[src/rtl/id_pkg.sv]
// Shared constants for the decode stage: control-vector bit positions,
// default widths and the control value inserted for a pipeline bubble.
package id_pkg;

    // Default datapath geometry
    localparam int XLEN_DEF   = 32;
    localparam int NREG_DEF   = 32;
    localparam int IMM_W_DEF  = 16;
    localparam int CTRL_W_DEF = 9;

    // Bit positions inside the control vector produced by main control
    localparam int REGDST   = 0;
    localparam int ALUOP0   = 1;
    localparam int ALUOP1   = 2;
    localparam int ALUSRC   = 3;
    localparam int BRANCH   = 4;
    localparam int MEMREAD  = 5;
    localparam int MEMWRITE = 6;
    localparam int REGWRITE = 7;
    localparam int MEMTOREG = 8;

    // Control vector of a bubble: no side effects anywhere downstream
    localparam logic [CTRL_W_DEF-1:0] BUBBLE_CTRL = '0;

    // What the ID/EX register does on the next edge
    typedef enum logic [0:0] {
        IDEX_BUBBLE = 1'b0,
        IDEX_LOAD   = 1'b1
    } idex_op_e;

endpackage

[src/rtl/regfile_bypass.sv]
// Register file with two combinational read ports, one write port and a
// same-cycle write-to-read bypass. Entry 0 and indices >= NREG read as zero.
module regfile_bypass #(
    parameter  int XLEN = 32,
    parameter  int NREG = 32,
    localparam int AW   = (NREG > 1) ? $clog2(NREG) : 1
) (
    input  logic            i_clk,
    input  logic            i_rst_n,
    input  logic            i_we,
    input  logic [AW-1:0]   i_waddr,
    input  logic [XLEN-1:0] i_wdata,
    input  logic [AW-1:0]   i_raddr1,
    input  logic [AW-1:0]   i_raddr2,
    output logic [XLEN-1:0] o_rdata1,
    output logic [XLEN-1:0] o_rdata2
);

    localparam logic [AW:0] NREG_W = (AW+1)'(NREG);

    logic [XLEN-1:0] mem_q [NREG];
    logic [XLEN-1:0] mem_d [NREG];

    logic            ok1_s, ok2_s, okw_s;
    logic            hit1_s, hit2_s;
    logic [XLEN-1:0] raw1_s, raw2_s;

    // Index 0 and out-of-range indices never hold data
    assign ok1_s = (i_raddr1 != {AW{1'b0}}) && ({1'b0, i_raddr1} < NREG_W);
    assign ok2_s = (i_raddr2 != {AW{1'b0}}) && ({1'b0, i_raddr2} < NREG_W);
    assign okw_s = (i_waddr  != {AW{1'b0}}) && ({1'b0, i_waddr}  < NREG_W);

    assign hit1_s = i_we && okw_s && (i_waddr == i_raddr1);
    assign hit2_s = i_we && okw_s && (i_waddr == i_raddr2);

    // Next-state of the array: only the addressed, legal entry changes
    always_comb begin
        mem_d[0] = '0;
        for (int i = 1; i < NREG; i++) begin
            mem_d[i] = (i_we && (i_waddr == AW'(i))) ? i_wdata : mem_q[i];
        end
    end

    // Storage update with synchronous clear
    always_ff @(posedge i_clk) begin
        if (!i_rst_n) begin
            for (int i = 0; i < NREG; i++) begin
                mem_q[i] <= '0;
            end
        end else begin
            for (int i = 0; i < NREG; i++) begin
                mem_q[i] <= mem_d[i];
            end
        end
    end

    // Read port 1: bypass the in-flight write, otherwise the stored value
    always_comb begin
        raw1_s = '0;
        if (ok1_s) begin
            raw1_s = mem_q[i_raddr1];
        end else begin
            raw1_s = '0;
        end
        if (hit1_s) begin
            o_rdata1 = i_wdata;
        end else begin
            o_rdata1 = raw1_s;
        end
    end

    // Read port 2: same structure as port 1
    always_comb begin
        raw2_s = '0;
        if (ok2_s) begin
            raw2_s = mem_q[i_raddr2];
        end else begin
            raw2_s = '0;
        end
        if (hit2_s) begin
            o_rdata2 = i_wdata;
        end else begin
            o_rdata2 = raw2_s;
        end
    end

endmodule

[src/rtl/id_stage_hz.sv]
// Instruction-decode stage: register read with bypass, immediate
// extension, load-use hazard detection and the ID/EX pipeline register.
module id_stage_hz
    import id_pkg::*;
#(
    parameter  int XLEN        = XLEN_DEF,
    parameter  int NREG        = NREG_DEF,
    parameter  int IMM_W       = IMM_W_DEF,
    parameter  int CTRL_W      = CTRL_W_DEF,
    parameter  int MEMREAD_BIT = MEMREAD,
    localparam int AW          = (NREG > 1) ? $clog2(NREG) : 1
) (
    input  logic              i_clk,
    input  logic              i_rst_n,
    input  logic              i_valid,
    input  logic [XLEN-1:0]   i_pc,
    input  logic [AW-1:0]     i_rs,
    input  logic [AW-1:0]     i_rt,
    input  logic [AW-1:0]     i_rd,
    input  logic [IMM_W-1:0]  i_imm,
    input  logic              i_imm_zext,
    input  logic [CTRL_W-1:0] i_ctrl,
    input  logic              i_flush,
    input  logic              i_reg_write,
    input  logic [AW-1:0]     i_write_reg,
    input  logic [XLEN-1:0]   i_write_data,
    output logic              o_valid,
    output logic [XLEN-1:0]   o_pc,
    output logic [XLEN-1:0]   o_read_data1,
    output logic [XLEN-1:0]   o_read_data2,
    output logic [XLEN-1:0]   o_imm,
    output logic [AW-1:0]     o_sor_reg,
    output logic [AW-1:0]     o_tar_reg,
    output logic [AW-1:0]     o_des_reg,
    output logic [CTRL_W-1:0] o_ctrl,
    output logic              o_stall
);

    // ID/EX register state and its next-state
    logic              valid_q, valid_d;
    logic [XLEN-1:0]   pc_q,    pc_d;
    logic [XLEN-1:0]   rd1_q,   rd1_d;
    logic [XLEN-1:0]   rd2_q,   rd2_d;
    logic [XLEN-1:0]   imm_q,   imm_d;
    logic [AW-1:0]     sor_q,   sor_d;
    logic [AW-1:0]     tar_q,   tar_d;
    logic [AW-1:0]     des_q,   des_d;
    logic [CTRL_W-1:0] ctrl_q,  ctrl_d;

    logic [XLEN-1:0]   rdata1_s, rdata2_s;
    logic [XLEN-1:0]   imm_ext_s;
    logic              stall_s;
    idex_op_e          op_s;

    regfile_bypass #(
        .XLEN (XLEN),
        .NREG (NREG)
    ) u_rf (
        .i_clk    (i_clk),
        .i_rst_n  (i_rst_n),
        .i_we     (i_reg_write),
        .i_waddr  (i_write_reg),
        .i_wdata  (i_write_data),
        .i_raddr1 (i_rs),
        .i_raddr2 (i_rt),
        .o_rdata1 (rdata1_s),
        .o_rdata2 (rdata2_s)
    );

    // Load in EX whose target feeds either source of the instruction in ID.
    // Both sources are compared even if the instruction only uses one.
    always_comb begin
        stall_s = 1'b0;
        if (i_valid && valid_q && ctrl_q[MEMREAD_BIT] && (tar_q != {AW{1'b0}}) &&
            ((tar_q == i_rs) || (tar_q == i_rt))) begin
            stall_s = 1'b1;
        end else begin
            stall_s = 1'b0;
        end
    end

    // Sign- or zero-extend the raw immediate to the datapath width
    always_comb begin
        imm_ext_s = '0;
        if (i_imm_zext) begin
            imm_ext_s = {{(XLEN-IMM_W){1'b0}}, i_imm};
        end else begin
            imm_ext_s = {{(XLEN-IMM_W){i_imm[IMM_W-1]}}, i_imm};
        end
    end

    // ID/EX next-state: a bubble kills valid and control, data still loads
    always_comb begin
        op_s    = IDEX_LOAD;
        valid_d = 1'b0;
        ctrl_d  = '0;
        pc_d    = i_pc;
        rd1_d   = rdata1_s;
        rd2_d   = rdata2_s;
        imm_d   = imm_ext_s;
        sor_d   = i_rs;
        tar_d   = i_rt;
        des_d   = i_rd;
        if (i_flush || stall_s || !i_valid) begin
            op_s = IDEX_BUBBLE;
        end else begin
            op_s = IDEX_LOAD;
        end
        case (op_s)
            IDEX_LOAD: begin
                valid_d = 1'b1;
                ctrl_d  = i_ctrl;
            end
            IDEX_BUBBLE: begin
                valid_d = 1'b0;
                ctrl_d  = CTRL_W'(BUBBLE_CTRL);
            end
            default: begin
                valid_d = 1'b0;
                ctrl_d  = CTRL_W'(BUBBLE_CTRL);
            end
        endcase
    end

    // ID/EX register with synchronous clear
    always_ff @(posedge i_clk) begin
        if (!i_rst_n) begin
            valid_q <= 1'b0;
            pc_q    <= '0;
            rd1_q   <= '0;
            rd2_q   <= '0;
            imm_q   <= '0;
            sor_q   <= '0;
            tar_q   <= '0;
            des_q   <= '0;
            ctrl_q  <= '0;
        end else begin
            valid_q <= valid_d;
            pc_q    <= pc_d;
            rd1_q   <= rd1_d;
            rd2_q   <= rd2_d;
            imm_q   <= imm_d;
            sor_q   <= sor_d;
            tar_q   <= tar_d;
            des_q   <= des_d;
            ctrl_q  <= ctrl_d;
        end
    end

    assign o_valid      = valid_q;
    assign o_pc         = pc_q;
    assign o_read_data1 = rd1_q;
    assign o_read_data2 = rd2_q;
    assign o_imm        = imm_q;
    assign o_sor_reg    = sor_q;
    assign o_tar_reg    = tar_q;
    assign o_des_reg    = des_q;
    assign o_ctrl       = ctrl_q;
    assign o_stall      = stall_s;

endmodule
[config.mk]
export PLATFORM = asap7
export DESIGN_NAME = id_stage_hz
export DESIGN_NICKNAME = d
export VERILOG_FILES = /design/src/rtl/id_pkg.sv /design/src/rtl/regfile_bypass.sv /design/src/rtl/id_stage_hz.sv
export SDC_FILE = /design/constraint.sdc
export NUM_CORES = 2
export LEC_CHECK = 0
export BUFFER_PORTS_ARGS = -buffer_cell BUFx2_ASAP7_75t_R
export CELL_PAD_IN_SITES_DETAIL_PLACEMENT = 1
export CELL_PAD_IN_SITES_GLOBAL_PLACEMENT = 1
export CORE_MARGIN = 0.75
export CORE_UTILIZATION = 49
export CORNER = BC
export DETAILED_ROUTE_END_ITERATION = 6
export PLACE_DENSITY = 0.87
export SLEW_MARGIN = 20
export SYNTH_ARGS = -nofsm -noshare
export SYNTH_HDL_FRONTEND = slang
export SYNTH_SLANG_ARGS = --single-unit
[constraint.sdc]
# times in ps, capacitances in fF
create_clock -name i_clk -period 210 [get_ports i_clk]
set_input_delay 21 -clock i_clk [delete_from_list [all_inputs] [get_ports i_clk]]
set_output_delay 21 -clock i_clk [all_outputs]
set_load 3 [all_outputs]
Yosys cells after proc, flatten, opt, wreduce, memory -nomap -nowiden
Memory sizes are Yosys's and may differ from the RTL's.
Index checks and enable logic that the tools add are counted.

word-level totals
  output and inout port bits = 154
  memory bits (writable) = 1024
  memories = 1
  register bits = 138
  logic and storage cells = 261
  input port bits = 115

memories
  memory      words  bits a word  read ports  clocked after Yosys merged registers in  wr ports  line                  RTL
  u_rf.mem_q  32     32           2           0                                        32        regfile_bypass.sv:21  logic [XLEN-1:0] mem_q [NREG];

operators by class
  mux-type cells = 73
  equal/unequal tests = 66
  reductions and logical operators = 78
  bitwise logic cells = 33

operator list
  cell                count
  $mux 32             67
  $eq 5x5->1 const B  16
  $reduce_and 2->1    31
  $eq 5x4->1 const B  8
  $logic_and 1x1->1   38
  $or 1x1->1          32
  $ne 1x1->1 const B  31
  $eq 5x3->1 const B  4
  $eq 5x5->1          4
  $reduce_bool 5->1   4
  $pmux 9 s2          1
  $eq 5x2->1 const B  2
  $eq 5x1->1 const B  1
  $mux 1              4
  $logic_or 1x1->1    3
  $pmux 1 s2          1
  $reduce_or 2->1     1
  $logic_not 1->1     1
  $not 1->1           1

Longest topological paths before layout
  word-level depth = 9
  depth in mapped cells = 10
  depth with buffers taken out = 6

By module
From an unflattened synthesis, not the netlist that was laid out.

second synthesis, totals
  cell total of the unflattened synthesis = 7842
  area total of the unflattened synthesis = 924.751 µm²

by module, submodules not included
  module          seq. area each (µm²)  instances  area each (µm²)  cells an instance
  regfile_bypass  289.267               1          861.357          7378
  id_stage_hz     40.241                1          63.394           464

Worst setup path before layout
Ideal clock, no wire load.

  path kind = input port to flip-flop
  from = input i_write_reg[3]
  to = memory u_rf.mem_q[20][10]
  stages on the path = 9
  path buffers = 3
  data arrival time = 183.9 ps
  required time = 194.8 ps
  setup slack = 10.9 ps
  library setup time = 15.2 ps
  cell sequence = BUFx3 -> INVx2 -> AND2x4 -> AND3x1 -> BUFx3 -> NAND2x1 -> BUFx3 -> NAND2x1 -> OA211x2

RTL lines
  element          line                  RTL
  start, declared  id_stage_hz.sv:25     input logic [AW-1:0] i_write_reg,
  end, declared    regfile_bypass.sv:21

Worst setup path after layout
  from = register tar_q[0], in the netlist o_tar_reg[0]
  to = output o_stall

on the way
  word-level cells in the longest chain between the ends = 4
  elaborated cells on any way between the ends = 7
  classes of those cells = 2 x eq/ne; 1 x mux; 4 x reduce/logical

ends and longest elaborated chain
  element                                                       line                                  RTL
  start, declared                                               id_stage_hz.sv:46                     logic [AW-1:0] tar_q, tar_d;
  start signal, assigned                                        id_stage_hz.sv:144                    tar_q <= tar_d;
  $eq 5x5->1 / $reduce_bool 5->1 (equally long branches)        id_stage_hz.sv:75, id_stage_hz.sv:74
  $logic_or 1x1->1 / $logic_and 1x1->1 (equally long branches)  id_stage_hz.sv:75, id_stage_hz.sv:74
  $logic_and 1x1->1 (*)                                         id_stage_hz.sv:74                     if (i_valid && valid_q && ctrl_q[MEMREAD_BIT] && (tar_q != {AW{1'b0}}) &&
  $mux 1 (*)                                                    id_stage_hz.sv:74
  end, declared                                                 id_stage_hz.sv:36                     output logic o_stall

Mark *: on every way between the ends. The rest lies on a longest branch, timed or not.

==> metrics.md <==
| Metric | Value |
|---|---|
| Cell area power density | 19,000 nW/um^2 |
| Number of port buffers | 268 |
| Cells after Synth | 7,805 |
| Clock root buffer | BUFx16f |
| Via count | 86,300 |
| Crit path launch | o_tar_reg[0] |
| Placement Cell Area | 963 sq um |
| Critical Path AT | 245 ps |
| Routed Antenna Nets | 0 |
| First-pass GRT wire length | 51,200 um |
| Clock share of power | 41.3% |
| Worst path slowest cell | DFFHQNx2 |
| Kind of critical path | reg -> out |
| Final Hold Slack | 0.0190 ps |
| Worst-Margin Slew | 305 ps |
| Die width | 44.8 um |
| Slew HR | 4.75% |
| Die height | 44.8 um |
| DRT iter0 DRCs | 2,857 |
| HPWL Detailed | 22,900 um |
| Initial core utilization | 49.1% |
| Status | finished with violations |
| Startpoint types | flip-flop |
| M3 WL post-DR | 18,300 um |
| Final worst slack | -55.9 ps |
| DRC viols | 0 |
| Inserted Clock Buffers | 59 |
| CP Capture Type | primary output |
| Final Slew Violations | 0 |
| Sequential share of power | 43.0% |
| Post-Syn Area | 918 sq um |
| Vias in the first global route | 76,400 |
| Total Wirelength | 38,500 um |
| Worst-path cell chain | XNOR2x2, OR5x1, AO21x2, NOR2x1, BUFx3 |
| Final Non-Filler Cells | 8,844 |
| #FFs+latches synth | 1,130 |
| Clock slew at reported path FFs | 70 ps |
| Leakage power | 756 nW |
| Synthesis Warnings | 1 |
| Peak supply drop | 0.0124 V |
| Gp weighted congestion | 0.655 |
| HP Start | i_write_data[23] |
| GRT overflow | 0 |
| Core box area | 1870 sq um |
| Unrepaired setup endpoints after global routing | yes |
| Post-synth cell types | 32 |
| Min Tclk post-route | 266 ps |
| M2 WL | 9760 um |
| Worst-path fanout max | 4 |
| Io pins | 269 |
| Register name with the most flops | u_rf.mem_q |
| H-tree Lvls | 2 |
| Final design instance area without fill | 1030 sq um |
| Switching fraction of total power | 26.1% |
| Clk buf depth | 3 |
| P_int | 14.4 mW |
| Share of cells above drive strength 1 | 37.5% |
| Largest net degree at the start of global routing | 172 |
| Combinational Power Share | 15.7% |
| Max FFs per register | 992 |
| Endpoints failing setup | 31 |
| DRT Pass-1 Iters | 5 |
| M4 routed wirelength | 7220 um |
| Largest stage delay on the critical path | 51 ps |
| Reg2reg start | u_rf.mem_q[20][9] |
| Row cnt | 160 |
| Final Cycle Share | 127% |
| Failing checks | negative setup slack |
| # Max-Cap Violations | 0 |
| Worst slack at placement | -40.5 ps |
| Fmax | 3760 MHz |
| Worst skew pair latency | 99 ps |
| Sw Pwr | 5.09 mW |
| Hold WC Path Type | in -> reg |
| Final hold vios | 0 |
| Placed cell count | 8,301 |
| Clock sinks | 1,130 |
| Avg Cell Area, Syn | 0.118 sq um |
| Fill count | 13,000 |
| Diode count | 0 |
| Crit path buf inv count | 1 |
| WL per Instance | 4.36 um |
| Post-synthesis sequential area ratio | 35.9% |
| Via/cell ratio | 9.75 |
| Mapped Nets | 7,920 |
| GRT Overall Usage | 21.3% |
| Die Footprint | 2010 sq um |
| Largest delay share family, worst path | flip-flops |
| Critical Path RT | 189 ps |
| Fin Clk Skew | 21.1 ps |
| Synthesis-to-finish area growth | 12.2% |
| CTS tree | done |
| Layout Nets | 8,514 |
[path summary, 6_finish.rpt]
check / slack, ps / cells past startpoint / to
max: -56 / 5 / o_stall
min: 0.02 / 5 / u_rf.mem_q[2][23]
max reg2reg: 12 / 6 / o_read_data1[9]
min reg2reg: 55 / 3 / u_rf.mem_q[16][26]
[repair_timing]
action	in CTS	in global routing
hold buffers	428	6
pin swaps	4	0
hold endpoints to repair	810	15
setup buffers	5	0
endpoints found under the setup margin	17	2
resized for setup	10	0
[cell families (layout without fill, tap and decap cells)]
group	Yosys count	count (layout)	synth area share (%)
AO/OA/AOI/OAI	2640	2640	30.3
XOR/XNOR	20	20	0.351
buffers and inverters	1720	2358	11.2
flip-flops	1130	1130	35.9
AND/OR/NAND/NOR	2295	2295	22.3
[power by group through the flow]
stage	Sequential, mW	Clock, mW	Combinational (mW)
after global placement	8.66	0	2.69
after CTS	8.40	7.82	2.92
after floorplan	8.63	0	1.99
after detailed placement	8.66	0	2.72
final	8.39	8.07	3.07
after global routing	8.39	8.17	3.09
[tightest hold or removal path, delay by kind of cell]
family	cells	cell delay, ps
AOI/OAI and AO/OA	1	29
buffers and inverters	4	66
[placed cells by master (no fill, tap or decap), types with 10 or more instances in the layout]
master	instances
AND4x1	64
OR2x2	47
AND2x2	198
XOR2x2	10
BUFx12	14
BUFx24	64
OA211x2	1172
AO221x1	95
OA21x2	211
NAND2x1	1009
AND3x1	596
AOI211x1	45
INVx1	862
AO21x1	1113
DFFHQNx1	1125
BUFx2	701
NOR2x1	165
BUFx6f	315
OR4x1	158
OR3x1	33
BUFx3	366
[layer usage]
| metal | track usage, % | share of wire (%) |
|---|---|---|
| M3 | 43.2 | 47 |
| M2 | 41.7 | 25 |
| M5 | 10.2 | 7.8 |
| M4 | 9.52 | 19 |
| M7 | 0.195 | 0.25 |
| M6 | 0.111 | 0.42 |
[metrics by stage]
| step | setup TNS (ps) | total power [mW] | utilization, % |
|---|---|---|---|
| after detailed placement | -7817 | 11.4 | 51.6 |
| after CTS | -58.1 | 19.1 | 55.1 |
| final | -228 | 19.5 | 55.1 |
| after floorplan | 0 | 10.6 | - |
| after global routing | -60.2 | 19.6 | 55.1 |
| after global placement | -6681 | 11.4 | 51.6 |
[area by class of cell]
type | instances | area, sq um | share of cell area, %
clock buffers | 95 | 33.6 | 3.26
clock inverters | 10 | 0.758 | 0.0736
inverters | 870 | 38.2 | 3.70
multi-input cells | 4955 | 486 | 47.2
flip-flops and latches | 1130 | 330 | 32.0
well taps | 401 | 11.7 | 1.13
repair buffers | 1383 | 130 | 12.7
[cells in the mapped netlist (all sizes together)]
cell type | instances | area, sq um
AO32 | 2 | 0.233
NAND2 | 1018 | 89.5
AO21 | 1114 | 97.5
AND5 | 1 | 0.117
INV | 870 | 38.1
AO221 | 95 | 13.9
AND2 | 201 | 17.8
OA211 | 1172 | 137
AND4 | 64 | 6.53
OR5 | 5 | 0.583
OR3 | 33 | 2.89
AOI211 | 45 | 7.87
DFFHQN | 1130 | 330
XNOR2 | 10 | 1.62
NOR3 | 2 | 0.321
OR2 | 47 | 4.11
NOR2 | 168 | 14.8
XOR2 | 10 | 1.60
OA21 | 211 | 21.5
OR4 | 158 | 16.1
OA33 | 1 | 0.146
BUF | 850 | 64.7
AND3 | 598 | 52.3
Note: power is estimated with default switching activity, not from simulation.
